[config.mk]
export PLATFORM = asap7
export DESIGN_NAME = apb_master_arbiter
export DESIGN_NICKNAME = d
export VERILOG_FILES = /design/src/rtl/apb_master_arbiter.sv
export SDC_FILE = /design/constraint.sdc
export NUM_CORES = 1
export LEC_CHECK = 0
export BUFFER_PORTS_ARGS = -buffer_cell BUFx2_ASAP7_75t_R
export CORE_ASPECT_RATIO = 1.5
export CORE_MARGIN = 1.5
export CORE_UTILIZATION = 28
export CORNER = WC
export DETAILED_ROUTE_END_ITERATION = 10
export PLACE_DENSITY_LB_ADDON = 0.05
export SLEW_MARGIN = 15
export SYNTH_ARGS = -nofsm -noshare
export SYNTH_HDL_FRONTEND = slang
export SYNTH_SLANG_ARGS = --single-unit
export TNS_END_PERCENT = 30
[constraint.sdc]
# times in ps, capacitances in fF
create_clock -name clk -period 640 [get_ports clk]
set_clock_uncertainty 5 [all_clocks]
set_input_delay 32 -clock clk [delete_from_list [all_inputs] [get_ports clk]]
set_output_delay 32 -clock clk [all_outputs]
set_load 0.5 [all_outputs]
[src/rtl/apb_master_arbiter.sv]
// apb_master_arbiter
//   Shares one APB master port among NUM_REQ local requesters. Requests are
//   granted round-robin. Each granted request runs one APB SETUP/ACCESS
//   transfer. The transfer waits on pready, and a timeout can force it to
//   complete. The response is routed back to the requester that owns it.
//
// Ports
//   clk, reset_n        clock, synchronous active-low reset
//   req_valid/ready     per-requester handshake (ready is a one-hot pulse)
//   req_addr/write/     per-requester request fields, packed and sliced by
//   req_wdata/strb/prot requester index
//   rsp_valid           one-hot completion pulse to the owning requester
//   rsp_rdata/rsp_err   read data and error flag, valid with rsp_valid
//   paddr..pstrb        APB master outputs
//   pready/prdata/      APB slave response inputs
//   pslverr
module apb_master_arbiter #(
    parameter int NUM_REQ    = 2,
    parameter int ADDR_WIDTH = 32,
    parameter int DATA_WIDTH = 32,
    parameter int TIMEOUT    = 16
) (
    input  logic                               clk,
    input  logic                               reset_n,
    input  logic [NUM_REQ-1:0]                 req_valid,
    output logic [NUM_REQ-1:0]                 req_ready,
    input  logic [NUM_REQ*ADDR_WIDTH-1:0]      req_addr,
    input  logic [NUM_REQ-1:0]                 req_write,
    input  logic [NUM_REQ*DATA_WIDTH-1:0]      req_wdata,
    input  logic [NUM_REQ*(DATA_WIDTH/8)-1:0]  req_strb,
    input  logic [NUM_REQ-1:0]                 req_prot,
    output logic [NUM_REQ-1:0]                 rsp_valid,
    output logic [DATA_WIDTH-1:0]              rsp_rdata,
    output logic                               rsp_err,
    output logic [ADDR_WIDTH-1:0]              paddr,
    output logic                               pprot,
    output logic                               psel,
    output logic                               penable,
    output logic                               pwrite,
    output logic [DATA_WIDTH-1:0]              pwdata,
    output logic [DATA_WIDTH/8-1:0]            pstrb,
    input  logic                               pready,
    input  logic [DATA_WIDTH-1:0]              prdata,
    input  logic                               pslverr
);

    localparam int          STRB_WIDTH = DATA_WIDTH / 8;
    localparam int unsigned NREQ       = NUM_REQ;
    localparam int          PTR_W      = (NUM_REQ > 1) ? $clog2(NUM_REQ) : 1;
    localparam int          TMO_W      = (TIMEOUT > 1) ? $clog2(TIMEOUT) : 1;
    localparam logic [PTR_W-1:0] PTR_RST  = PTR_W'(NUM_REQ - 1);
    localparam logic [TMO_W-1:0] TMO_LAST = (TIMEOUT > 0) ? TMO_W'(TIMEOUT - 1) : '0;

    typedef enum logic [1:0] {
        ST_IDLE,
        ST_SETUP,
        ST_ACCESS
    } state_e;

    state_e state_q, state_d;

    logic [PTR_W-1:0]      ptr_q;
    logic [PTR_W-1:0]      owner_q;
    logic [TMO_W-1:0]      tmo_cnt_q;
    logic [ADDR_WIDTH-1:0] addr_q;
    logic                  write_q;
    logic                  prot_q;
    logic [DATA_WIDTH-1:0] wdata_q;
    logic [STRB_WIDTH-1:0] strb_q;
    logic [NUM_REQ-1:0]    rsp_valid_q;
    logic [DATA_WIDTH-1:0] rsp_rdata_q;
    logic                  rsp_err_q;

    logic [PTR_W-1:0]      scan_idx;
    logic [PTR_W-1:0]      grant_idx;
    logic                  grant_found;
    logic                  arb_en;
    logic                  accept;
    logic                  complete;
    logic                  tmo_hit;

    logic [ADDR_WIDTH-1:0] sel_addr;
    logic [DATA_WIDTH-1:0] sel_wdata;
    logic [STRB_WIDTH-1:0] sel_strb;
    logic                  sel_write;
    logic                  sel_prot;

    // Round-robin search: first valid requester after the last winner.
    always_comb begin
        scan_idx    = '0;
        grant_idx   = '0;
        grant_found = 1'b0;
        for (int unsigned k = 1; k <= NREQ; k++) begin
            scan_idx = PTR_W'((32'(ptr_q) + k) % NREQ);
            if (!grant_found && req_valid[scan_idx]) begin
                grant_found = 1'b1;
                grant_idx   = scan_idx;
            end
        end
    end

    // Request fields of the current winner.
    always_comb begin
        sel_addr  = '0;
        sel_wdata = '0;
        sel_strb  = '0;
        sel_write = 1'b0;
        sel_prot  = 1'b0;
        for (int unsigned i = 0; i < NREQ; i++) begin
            if (grant_idx == PTR_W'(i)) begin
                sel_addr  = req_addr[i*ADDR_WIDTH +: ADDR_WIDTH];
                sel_wdata = req_wdata[i*DATA_WIDTH +: DATA_WIDTH];
                sel_strb  = req_strb[i*STRB_WIDTH +: STRB_WIDTH];
                sel_write = req_write[i];
                sel_prot  = req_prot[i];
            end
        end
    end

    always_ff @(posedge clk) begin
        if (!reset_n) begin
            state_q <= ST_IDLE;
        end else begin
            state_q <= state_d;
        end
    end

    always_comb begin
        state_d  = state_q;
        psel     = 1'b0;
        penable  = 1'b0;
        arb_en   = 1'b0;
        complete = 1'b0;
        tmo_hit  = 1'b0;
        case (state_q)
            ST_IDLE: begin
                arb_en = 1'b1;
                if (grant_found) begin
                    state_d = ST_SETUP;
                end
            end
            ST_SETUP: begin
                psel    = 1'b1;
                state_d = ST_ACCESS;
            end
            ST_ACCESS: begin
                psel    = 1'b1;
                penable = 1'b1;
                if (pready) begin
                    // Normal completion re-arbitrates so a waiting request
                    // goes straight to SETUP without an idle cycle.
                    complete = 1'b1;
                    arb_en   = 1'b1;
                    state_d  = grant_found ? ST_SETUP : ST_IDLE;
                end else if ((TIMEOUT != 0) && (tmo_cnt_q == TMO_LAST)) begin
                    // Forced completion always releases the bus.
                    complete = 1'b1;
                    tmo_hit  = 1'b1;
                    state_d  = ST_IDLE;
                end
            end
            default: state_d = ST_IDLE;
        endcase
    end

    assign accept = arb_en & grant_found;

    always_comb begin
        req_ready = '0;
        if (accept) begin
            req_ready[grant_idx] = 1'b1;
        end
    end

    always_ff @(posedge clk) begin
        if (!reset_n) begin
            ptr_q       <= PTR_RST;
            owner_q     <= '0;
            tmo_cnt_q   <= '0;
            addr_q      <= '0;
            write_q     <= 1'b0;
            prot_q      <= 1'b0;
            wdata_q     <= '0;
            strb_q      <= '0;
            rsp_valid_q <= '0;
            rsp_rdata_q <= '0;
            rsp_err_q   <= 1'b0;
        end else begin
            if (accept) begin
                ptr_q   <= grant_idx;
                owner_q <= grant_idx;
                addr_q  <= sel_addr;
                write_q <= sel_write;
                prot_q  <= sel_prot;
                // Reads drive zero data/strobes on the bus.
                wdata_q <= sel_write ? sel_wdata : '0;
                strb_q  <= sel_write ? sel_strb : '0;
            end

            if (complete) begin
                tmo_cnt_q <= '0;
            end else if (state_q == ST_ACCESS) begin
                tmo_cnt_q <= tmo_cnt_q + 1'b1;
            end

            rsp_valid_q <= '0;
            rsp_rdata_q <= '0;
            rsp_err_q   <= 1'b0;
            if (complete) begin
                rsp_valid_q[owner_q] <= 1'b1;
                rsp_err_q            <= tmo_hit | pslverr;
                rsp_rdata_q          <= (!write_q && !tmo_hit) ? prdata : '0;
            end
        end
    end

    assign paddr     = addr_q;
    assign pwrite    = write_q;
    assign pprot     = prot_q;
    assign pwdata    = wdata_q;
    assign pstrb     = strb_q;
    assign rsp_valid = rsp_valid_q;
    assign rsp_rdata = rsp_rdata_q;
    assign rsp_err   = rsp_err_q;

endmodule

## Word-level counts from Yosys, hierarchy flattened

Cells that the tools add are included.

| storage, ports and cells | value |
|---|---|
| flip-flop bits (word level) | 113 |
| input bits | 178 |
| output and inout bits | 109 |

| cells by class | value |
|---|---|
| add/subtract/negate cells | 3 |
| magnitude comparators | 6 |
| eq/ne operators | 5 |
| mux-type cells | 34 |
| bitwise logic cells | 3 |
| reductions and logical operators | 13 |

Operators by type and width:

| operator | number |
|---|---|
| $mux W32 | 3 |
| $mux W1 | 21 |
| $lt A1 B2 Y1 const B | 4 |
| $mux W2 | 4 |
| $mux W4 | 2 |
| $pmux W2 S3 | 1 |
| $add A4 B1 Y4 const B | 1 |
| $eq A4 B4 Y1 const B | 1 |
| $logic_and A1 B1 Y1 | 4 |
| $reduce_and A2 Y1 | 2 |
| $reduce_or A2 Y1 | 2 |
| $logic_not A1 Y1 | 3 |
| $ne A3 B3 Y1 const B | 1 |
| $reduce_and A3 Y1 | 1 |
| $add A1 B1 Y1 const B | 2 |
| $demux W1 S1 | 2 |
| $eq A2 B1 Y1 const B | 1 |
| $eq A2 B2 Y1 const B | 1 |
| $ge A1 B1 Y1 const B | 2 |
| $logic_not A2 Y1 | 1 |
| $ne A2 B2 Y1 const B | 1 |
| $pmux W1 S2 | 1 |
| $and A1 B1 Y1 | 1 |
| $not A1 Y1 | 1 |
| $or A1 B1 Y1 | 1 |

## Logic depth before layout (Yosys ltp)

Gate-level depths: netlist (run 1).

| depth | value |
|---|---|
| depth in word-level cells | 12 |
| depth in mapped cells | 7 |
| mapped depth without buffers | 6 |

## Worst setup path after synthesis (run 1)

Ideal clock, no wire load.

| path | value |
|---|---|
| path type | reg2reg |
| start point | register state_q[0] |
| end point | register strb_q[0], in the netlist pstrb[0] |
| library setup time | 27.3 ps |
| arrival | 327.4 ps |
| required time | 607.7 ps |
| path slack | 280.3 ps |
| cell stages (with the launch flop) | 8 |
| buffers on the path | 3 |
| clock period less this slack | 359.7 ps |
| cell sequence | DFFHQNx1 OA21x2 OA21x2 BUFx6f AND2x4 BUFx6f AO32x1 BUFx3 |

| between the ends | value |
|---|---|
| word-level cells in the longest chain between the ends | 3 |

RTL lines:

| element | line | text |
|---|---|---|
| from (decl) | 60 | `state_e state_q, state_d;` |
| from (signal assigned) | 124 | `state_q <= state_d;` |
| $eq A2 B2 Y1 or $logic_not A2 Y1 (tied branches) | 135 | `case (state_q)` |
| $pmux W1 S2 * | 135 |  |
| $and A1 B1 Y1 * | 166 | `assign accept = arb_en & grant_found;` |
| to (signal assigned) | 197 | `strb_q <= sel_write ? sel_strb : '0;` |
| to (decl) | 69 | `logic [STRB_WIDTH-1:0] strb_q;` |

Mark *: on every way between the ends. The rest lies on a longest branch, timed or not.
A chain may end at the register's enable or synchronous reset.

## Worst setup path after layout (run 1)

| path | value |
|---|---|
| start point | register ptr_q |
| end point | output port req_ready[1] |

| between the ends | value |
|---|---|
| word-level cells in the longest chain between the ends | 12 |

RTL lines:

| element | line | text |
|---|---|---|
| from (decl) | 62 | `logic [PTR_W-1:0] ptr_q;` |
| from (signal assigned) | 190 | `ptr_q <= grant_idx;` |
| $add A1 B1 Y1 | 94 | `scan_idx = PTR_W'((32'(ptr_q) + k) % NREQ);` |
| $mux W1 (not written as such) (2 in a row) | 95 | `if (!grant_found && req_valid[scan_idx]) begin` |
| $mux W1 | 95 |  |
| $logic_not A1 Y1 | 95 |  |
| $logic_and A1 B1 Y1 | 95 |  |
| $mux W1 | 95 |  |
| $lt A1 B2 Y1 (not written as such) or $ge A1 B1 Y1 (tied branches) | 171 | `req_ready[grant_idx] = 1'b1;` |
| $logic_and A1 B1 Y1 (not written as such) | 171 |  |
| $mux W1 (not written as such) | 171 |  |
| $demux W1 S1 | 171 |  |
| $mux W2 * | 170 | `if (accept) begin` |
| to (decl) | 26 | `output logic [NUM_REQ-1:0] req_ready,` |

Mark *: on every way between the ends. The rest lies on a longest branch, timed or not. The select of a mux whose other input is x is not followed.

==> results.json, run 1 <==
{
  "fill_cells": 1472,
  "vias": 7470,
  "drtAntennaViolNets": 0,
  "min_path_type": "input pin to register",
  "grt_overflow": 0,
  "slew_viol_final": 0,
  "cts.sinks": 113,
  "cts_buffer_depth": 2,
  "gp_congestion": 0.554,
  "drt_iter0_drc": 106,
  "viasPerCell": 5.53,
  "dr_wl_m4_um": 347,
  "synthTopCellsByCount": "AND2x2 (142), DFFHQNx1 (113), INVx1 (109)",
  "max_clock_freq_ghz": 1.89,
  "arrival_ps": 492,
  "ys.flop_type": "DFFHQNx1",
  "r2r_end": "paddr[7]",
  "final_nets": 1370,
  "synth_most_common_cell": "AND2x2",
  "io_buffers": 286,
  "num_rows": 73,
  "htreeDepth": 4,
  "fp.dieW_um": 16.4,
  "setup_viol": 0,
  "preCtsSetupSlack_ps": 192,
  "synth.top_cell.area_share_pct": 43.7,
  "clk_pin_slew_ps": 21,
  "min_period_ps": 529,
  "hold_end": "rsp_rdata[25]",
  "postCtsHoldBufs": 204,
  "yosysSeqAreaShare_pct": 43.7,
  "p_per_area_mw_per_mm2": 3940,
  "startpoint": "ptr_q",
  "post_cts_resize_count": 0,
  "drcViolationCount": 0,
  "r2r_slack_ps": 150,
  "grt_pass1_vias": 7190,
  "wl_m3_mm": 1.16,
  "start_util_pct": 28.7,
  "placed_cells": 977,
  "avgRoutedWirePerCell_um": 1.83,
  "die_height_um": 23.1,
  "syn_inst": 620,
  "areaGrowthSynthToFinish_pct": 65.3,
  "critPathCaptureType": "output port",
  "yosysUniqueCellTypes": 21,
  "insertion_delay_ps": 123,
  "grt.total_usage_pct": 7.71,
  "hold_path_depth": 5,
  "slew_headroom_pct": 32.9,
  "antenna_cells": 0,
  "synth.area.top_cells": "DFFHQNx1 (44%), AND2x2 (16%), AO32x1 (11%), INVx1 (6.3%), OA21x2 (5.3%)",
  "min-delay-start": "prdata[25]",
  "synth_top_cell_by_area": "DFFHQNx1",
  "peakVddDrop_mv": 1.70,
  "crit_path_max_fanout": 37,
  "setup_slack_ps": 111,
  "final_cells": 1351,
  "crit_type": "register to output port",
  "dr.pass1.iters": 4,
  "fin_tns_setup_ps": 0,
  "async_reset_ff_share_pct": 0,
  "synth_seq_cells": 113,
  "grt_max_degree": 72,
  "required_ps": 603,
  "p_leak_nw": 1760,
  "grt_pass1_wl_mm": 3.65,
  "start_kind": "register",
  "worst_pin_slew_ps": 215,
  "dieArea_um2": 379,
  "cts_inserted_buffers": 17,
  "hpwl_mm": 1.76,
  "syn-mean-instance-area_um2": 0.122,
  "holdWs_ps": 14.0,
  "min_period_over_period_pct": 82.6,
  "drv_cap": 0,
  "grt_setup_unrepaired": "false",
  "drive_gt1_share_pct": 70.9,
  "r2r_cells": 6,
  "reg2reg_from": "ptr_q",
  "pin_count": 287,
  "wl_m2_um": 785,
  "wirelength_mm": 2.47,
  "hold_viol": 0,
  "synthesis.nets": 798,
  "cts_tree": "built",
  "yosys_warnings": 1,
  "outcome": "finished clean",
  "core_um2": 263,
  "clockRootBuffer": "BUFx4",
  "synth_area_um2": 75.4,
  "cts_setup_buffers": 0
}
==> flip-flops by register name, indices dropped and copies added (netlist names) <==
register,cells
rsp_valid,2
ptr_q,1
owner_q,1
pwrite,1
rsp_err,1
pstrb,4
pwdata,32
state_q,2
rsp_rdata,32
tmo_cnt_q,4
paddr,32
pprot,1
==> worst max-delay path, stage by stage (launching register included) <==
cell and delay, ps:
DFFHQNx1 96, OA21x2 124, AND2x4 97, BUFx2 47
==> through the flow <==
step	utilization, %	instance area, µm²	power, mW
detailed placement	35.8	94.2	0.267
floorplan	-	75.4	0.243
CTS	43.6	115	0.481
finish	47.4	125	0.491
global placement	35.8	94.2	0.267
global route	47.4	125	0.509
==> layout make-up <==
cell class | instances | area [µm²] | share of cell area, %
repair buffers | 633 | 46.2 | 37.1
flip-flops and latches | 113 | 33.0 | 26.4
multi-input cells | 316 | 30.8 | 24.7
clock buffers | 27 | 5.03 | 4.04
inverters | 111 | 4.88 | 3.92
well taps | 146 | 4.26 | 3.42
clock inverters | 5 | 0.408 | 0.328
==> report_power, final <==
| part | total [mW] | switching, mW | internal (mW) | leakage [nW] |
|---|---|---|---|---|
| combinational | 0.112 | 0.0417 | 0.0689 | 1350 |
| sequential | 0.182 | 0.00297 | 0.179 | 298 |
| clock | 0.197 | 0.0694 | 0.128 | 108 |
==> worst max path at each step <==
stage          slack [ps]           end  cells after the start
2_1_floorplan         280      pstrb[0]                      7
5_1_grt                83  req_ready[1]                      3
6_report              111  req_ready[1]                      3
3_3_place_gp          197    pwdata[18]                      4
3_5_place_dp          192     paddr[28]                      4
4_1_cts                98  req_ready[1]                      3
==> layout by cell type, fill, tap and decap left out <==
cell type,Yosys,final
INVx2,2,2
DFFHQNx1,113,113
AND3x1,3,3
INVx1,109,109
AOI211x1,1,1
AND2x2,142,142
INVx6,0,1
OR3x1,3,3
BUFx4,0,2
NAND2x1,4,4
BUFx4f,0,4
AO32x1,69,69
INVx3,0,4
OR4x1,1,1
BUFx5,0,1
OA21x2,39,39
AND2x4,2,2
XOR2x2,2,2
AO21x1,38,38
OA211x2,2,2
OAI21x1,4,4
BUFx24,0,1
NOR2x1,3,3
BUFx3,36,2
BUFx10,0,19
AND4x1,3,3
BUFx2,39,631
==> routing by layer <==
metal  part of all wire (%)  global-route usage [%]
M3                       47                    15.4
M4                       14                    5.05
M5                      7.2                    3.69
M2                       32                    13.8
M7                        0                       0
M6                        0                       0
==> cells by family after synthesis <==
| kind of cell | after synthesis | share of synthesized area (%) |
|---|---|---|
| flops | 113 | 43.7 |
| simple gates | 161 | 18.9 |
| xor+xnor | 2 | 0.426 |
| buf+inv | 191 | 15.4 |
| compound gates | 153 | 21.5 |
Note: power is estimated with default switching activity, not from simulation.
==> run 2: changes to the inputs <==
Clock period 640 ps to 496 ps, I/O delays scaled along.
==> run 2 against run 1 <==
Net effect:
- sequential cell count stayed put
- die area stayed put
- register-to-register slack worse by 72 ps
- first-iteration DRC count is 2.8% higher
- wire length is 1.0% higher
- power is 39% higher
- clock-buffer cell count is 3 lower
- via count is 2.0% higher
- critical path depth is 1 higher
- sequential power is 29% higher
- critical endpoint is now req_ready[0]
- largest cell class unchanged
- highest routed layer unchanged
==> results.json, run 2 (synthesis results as in run 1) <==
{
  "outcome": "finished clean",
  "final_util_pct": 49.1,
  "r2r_cells": 7,
  "critPathCaptureType": "output port",
  "gp_congestion": 0.546,
  "cts_buffer_depth": 2,
  "crit_path_max_fanout": 39,
  "min_path_type": "input pin to register",
  "drt_iter0_drc": 109,
  "cts_inserted_buffers": 17,
  "finalPower_mw": 0.684,
  "antenna_cells": 0,
  "insertion_delay_ps": 123,
  "worst_pin_slew_ps": 194,
  "r2r_end": "rsp_rdata[10]",
  "wirelength_mm": 2.50,
  "clockRootBuffer": "BUFx4",
  "slew_viol_final": 0,
  "grt_pass1_wl_mm": 3.60,
  "p_per_area_mw_per_mm2": 5300,
  "num_rows": 73,
  "peakVddDrop_mv": 1.98,
  "setup.worst_path.end": "req_ready[0]",
  "grt.total_usage_pct": 7.63,
  "cts.sinks": 113,
  "grt_setup_unrepaired": "false",
  "hold_viol": 0,
  "reg2reg_from": "state_q[0]",
  "min_period_ps": 452,
  "final_nets": 1407,
  "crit_type": "register to output port",
  "drive_gt1_share_pct": 71.7,
  "r2r_slack_ps": 79,
  "required_ps": 466,
  "hpwl_mm": 1.77,
  "vias": 7617,
  "grt_max_degree": 46,
  "start_util_pct": 28.7,
  "cts_tree": "built",
  "htreeDepth": 4,
  "dr.pass1.iters": 2,
  "setup_slack_ps": 44.4,
  "areaGrowthSynthToFinish_pct": 71.2,
  "final_cell_mix": "BUFx2 (659), AND2x2 (142), DFFHQNx1 (113)",
  "dieArea_um2": 379,
  "start_kind": "register",
  "startpoint": "ptr_q",
  "max_clock_freq_ghz": 2.21,
  "fp.dieW_um": 16.4,
  "grt_overflow": 0,
  "viasPerCell": 5.49,
  "post_cts_resize_count": 0,
  "arrival_ps": 422,
  "p_leak_nw": 1840,
  "grt_pass1_vias": 7069,
  "fin_tns_setup_ps": 0,
  "setup_viol": 0,
  "final_common_cell": "BUFx2",
  "clk_pin_slew_ps": 22,
  "drv_cap": 0,
  "core_um2": 263,
  "die_height_um": 23.1,
  "pin_count": 287,
  "drcViolationCount": 0,
  "avgRoutedWirePerCell_um": 1.80,
  "drtAntennaViolNets": 0,
  "holdWs_ps": 6.88,
  "preCtsSetupSlack_ps": 99.0,
  "io_buffers": 286,
  "min_period_over_period_pct": 91.1,
  "slew_headroom_pct": 39.3,
  "fill_cells": 1453
}
==> run 2: changes by cell type in the layout (fill, tap and decap cells not counted) <==
cell and delta:
BUFx10 -1, BUFx2 +28, BUFx24 +3, BUFx3 +3
BUFx4f -3, BUFx5 -1, BUFx6f +4, CKINVDCx5p33 +2
INVx3 -3, INVx5 +4, OA21x2 +1
==> run 2: worst min-delay path by stage <==
stage | slack [ps] | cells after the start | from | endpoint
CTS | -42 | 3 | req_addr[51] | paddr[19]
global route | -1 | 5 | prdata[21] | rsp_rdata[21]
floorplan | 31 | 1 | prdata[10] | rsp_rdata[10]
detailed placement | 57 | 2 | prdata[9] | rsp_rdata[9]
finish | 7 | 5 | prdata[21] | rsp_rdata[21]
global placement | 57 | 2 | prdata[29] | rsp_rdata[29]
==> run 2: area by class of cell <==
class	instances	area (µm²)	area share, %
Clock buffer	24	5.64	4.37
Sequential cell	113	33.0	25.5
Timing Repair Buffer	669	49.2	38.1
Tap cell	146	4.26	3.30
Multi-Input combinational cell	317	30.9	24.0
Inverter	111	4.88	3.78
Clock inverter	8	1.24	0.960
==> run 2: what timing repair did <==
item                                    CTS  global route
setup buffers                             0             5
endpoints found under the setup margin    1             1
hold buffers                            204           165
cloned                                    1             0
endpoints found under the hold margin   104            55
==> run 2: through the flow <==
step / area (µm²) / std cells
final: 129 / 1388
after global routing: 129 / 1388
after CTS: 117 / 1218
after detailed placement: 94.8 / 981
after global placement: 94.8 / 981
after floorplan: 75.4 / 620
==> run 2: power breakdown <==
group	switching (mW)	internal (mW)	total (mW)
Combinational	0.0556	0.0933	0.150
Sequential	0.00376	0.231	0.235
Clock	0.101	0.198	0.299
Total	0.160	0.523	0.684
==> run 2: critical path, stage by stage, from the launching register on <==
cell	delay, ps
DFFHQNx1	99
OAI21x1	37
BUFx3	77
AND2x2	51
BUFx2	30
==> run 2: layer usage <==
layer | track usage [%] | wire length, µm | share of wire, % | vias up
M6 | 0 | 0 | 0 | 0
M5 | 3.27 | 163 | 6.5 | 0
M7 | 0 | 0 | 0 | -
M4 | 4.68 | 323 | 13 | 135
M2 | 14.3 | 818 | 33 | 3826
M1 | - | - | - | 3208
M3 | 15.2 | 1190 | 48 | 448
==> run 3: changes to the inputs <==
Settings changed: CORE_UTILIZATION 28 to 48.
==> run 3 against run 2 <==
Net effect:
- the run now ends with hold timing unresolved
- final cell count fell by 4.6%
- global-route usage increased by 3.5 points
- critical path depth is the same
- power down 4.1%
- largest cell class unchanged
- clock power decreased by 8.4%
- die area decreased by 36%
- maximum frequency fell by 4.0%
- largest power group unchanged
==> results.json, run 3 (synthesis results as in run 1) <==
{
  "outcome": "finished, violations left",
  "violations": "hold timing",
  "holdWs_ps": -0.00958,
  "hold_path_depth": 5,
  "cts_tree": "built",
  "final_cell_mix": "BUFx2 (632), AND2x2 (142), DFFHQNx1 (113)",
  "final_util_pct": 80.9,
  "htreeDepth": 4,
  "hold_viol": 1,
  "crit_type": "register to output port",
  "vias": 7919,
  "hold_end": "rsp_valid[0]",
  "drv_cap": 0,
  "critPathCaptureType": "output port",
  "fin_tns_setup_ps": 0,
  "io_buffers": 286,
  "clockPowerShare_pct": 41.7,
  "start_util_pct": 48.8,
  "drive_gt1_share_pct": 71.0,
  "worst_pin_slew_ps": 195,
  "min_period_ps": 470,
  "start_kind": "register",
  "r2r_slack_ps": 47,
  "fill_cells": 674,
  "reg2reg_from": "state_q[0]",
  "switchingPower_mw": 0.162,
  "core_um2": 154,
  "num_rows": 56,
  "required_ps": 466,
  "grt_pass1_vias": 7298,
  "min_period_over_period_pct": 94.8,
  "r2r_end": "paddr[9]",
  "comb_power_share_pct": 22.5,
  "slew_viol_final": 0,
  "drtAntennaViolNets": 0,
  "pin_count": 287,
  "cts.sinks": 113,
  "grt_overflow": 0,
  "crit_path_max_fanout": 22,
  "min_path_type": "input pin to register",
  "max_clock_freq_ghz": 2.13,
  "slew_headroom_pct": 39.1,
  "arrival_ps": 441,
  "grt_setup_unrepaired": "false",
  "p_per_area_mw_per_mm2": 5260,
  "grt_pass1_wl_mm": 3.52,
  "p_sw_share_pct": 24.6,
  "cts_inserted_buffers": 17,
  "min-delay-start": "pready",
  "peakVddDrop_mv": 3.55,
  "hpwl_mm": 1.54,
  "cts_setup_buffers": 0,
  "setup_viol": 0,
  "final_common_cell": "BUFx2",
  "grt.total_usage_pct": 11.2,
  "clockRootBuffer": "BUFx4",
  "fp.dieW_um": 13.2,
  "areaGrowthSynthToFinish_pct": 65.7,
  "die_height_um": 18.3,
  "dieArea_um2": 243,
  "viasPerCell": 5.98,
  "r2r_cells": 7,
  "internal_power_mw": 0.493,
  "post_cts_resize_count": 0,
  "antenna_cells": 0,
  "share_seq_of_total_power_pct": 35.8,
  "avgRoutedWirePerCell_um": 1.92,
  "p_leak_nw": 1780,
  "drcViolationCount": 0,
  "drt_iter0_drc": 120,
  "wirelength_mm": 2.55,
  "grt_max_degree": 66,
  "insertion_delay_ps": 119,
  "gp_congestion": 0.543,
  "final_nets": 1377,
  "clk_pin_slew_ps": 22,
  "dr.pass1.iters": 4,
  "cts_buffer_depth": 2
}
## run 3: changes by cell type in the layout (fill, tap and decap cells not counted), sizes merged
cell and delta:
CKINVDC -1, OA21 -1, BUF -31, INV +3
## run 3: how the worst max path moves through the flow
stage / start / endpoint / slack (ps) / cells after the start
3_3_place_gp: state_q[0] / paddr[28] / 101 / 5
3_5_place_dp: state_q[0] / paddr[28] / 91 / 5
5_1_grt: state_q[0] / req_ready[0] / 8 / 4
6_report: state_q[0] / req_ready[0] / 26 / 4
2_1_floorplan: state_q[0] / pstrb[0] / 136 / 7
4_1_cts: state_q[0] / req_ready[0] / 24 / 4
## run 3: critical path, cell delays in order (launching register included)
cell and delay [ps]:
DFFHQNx1 100, OA21x2 52, OA21x2 84, AND2x2 55, BUFx2 29
## run 3: routing by layer
| metal | GRT usage, % | vias up | wire [µm] |
|---|---|---|---|
| M6 | 0 | 2 | 0 |
| M4 | 5.06 | 197 | 313 |
| M2 | 20.0 | 3948 | 734 |
| M5 | 6.47 | 2 | 220 |
| M1 | - | 3146 | - |
| M3 | 23.1 | 624 | 1280 |
| M7 | 0 | - | 0 |
## run 3: area by class of cell
class	instances	area, µm²	area share, %
timing repair buffer	640	46.9	37.6
sequential	113	33.0	26.4
multi-input combinational	316	30.8	24.7
inverter	111	4.88	3.91
clock buffer	22	4.86	3.89
tap	112	3.27	2.61
clock inverter	10	1.22	0.981
## run 3: metrics by stage
step           cells  worst slack, ps  power (mW)  hold slack [ps]  cell area [µm²]
2_1_floorplan    620              136       0.313             30.7             75.4
3_3_place_gp     947              101       0.342             56.6             93.7
3_5_place_dp     947             90.9       0.343             56.8             93.7
4_1_cts         1177             24.3       0.634            -35.2              114
5_1_grt         1324             7.68       0.672             1.17              125
6_report        1324             25.6       0.656         -0.00958              125
## run 3: power groups by stage
stage	registers, mW	clock network, mW	logic [mW]
after detailed placement	0.242	0	0.101
after CTS	0.235	0.274	0.124
after global placement	0.242	0	0.100
final	0.235	0.274	0.147
after global routing	0.236	0.282	0.154
after floorplan	0.241	0	0.0718
## run 3: repair_timing
| item | CTS | global route |
|---|---|---|
| hold endpoints to repair | 108 | 58 |
| setup endpoints to repair | 0 | 0 |
| hold buffers | 198 | 147 |
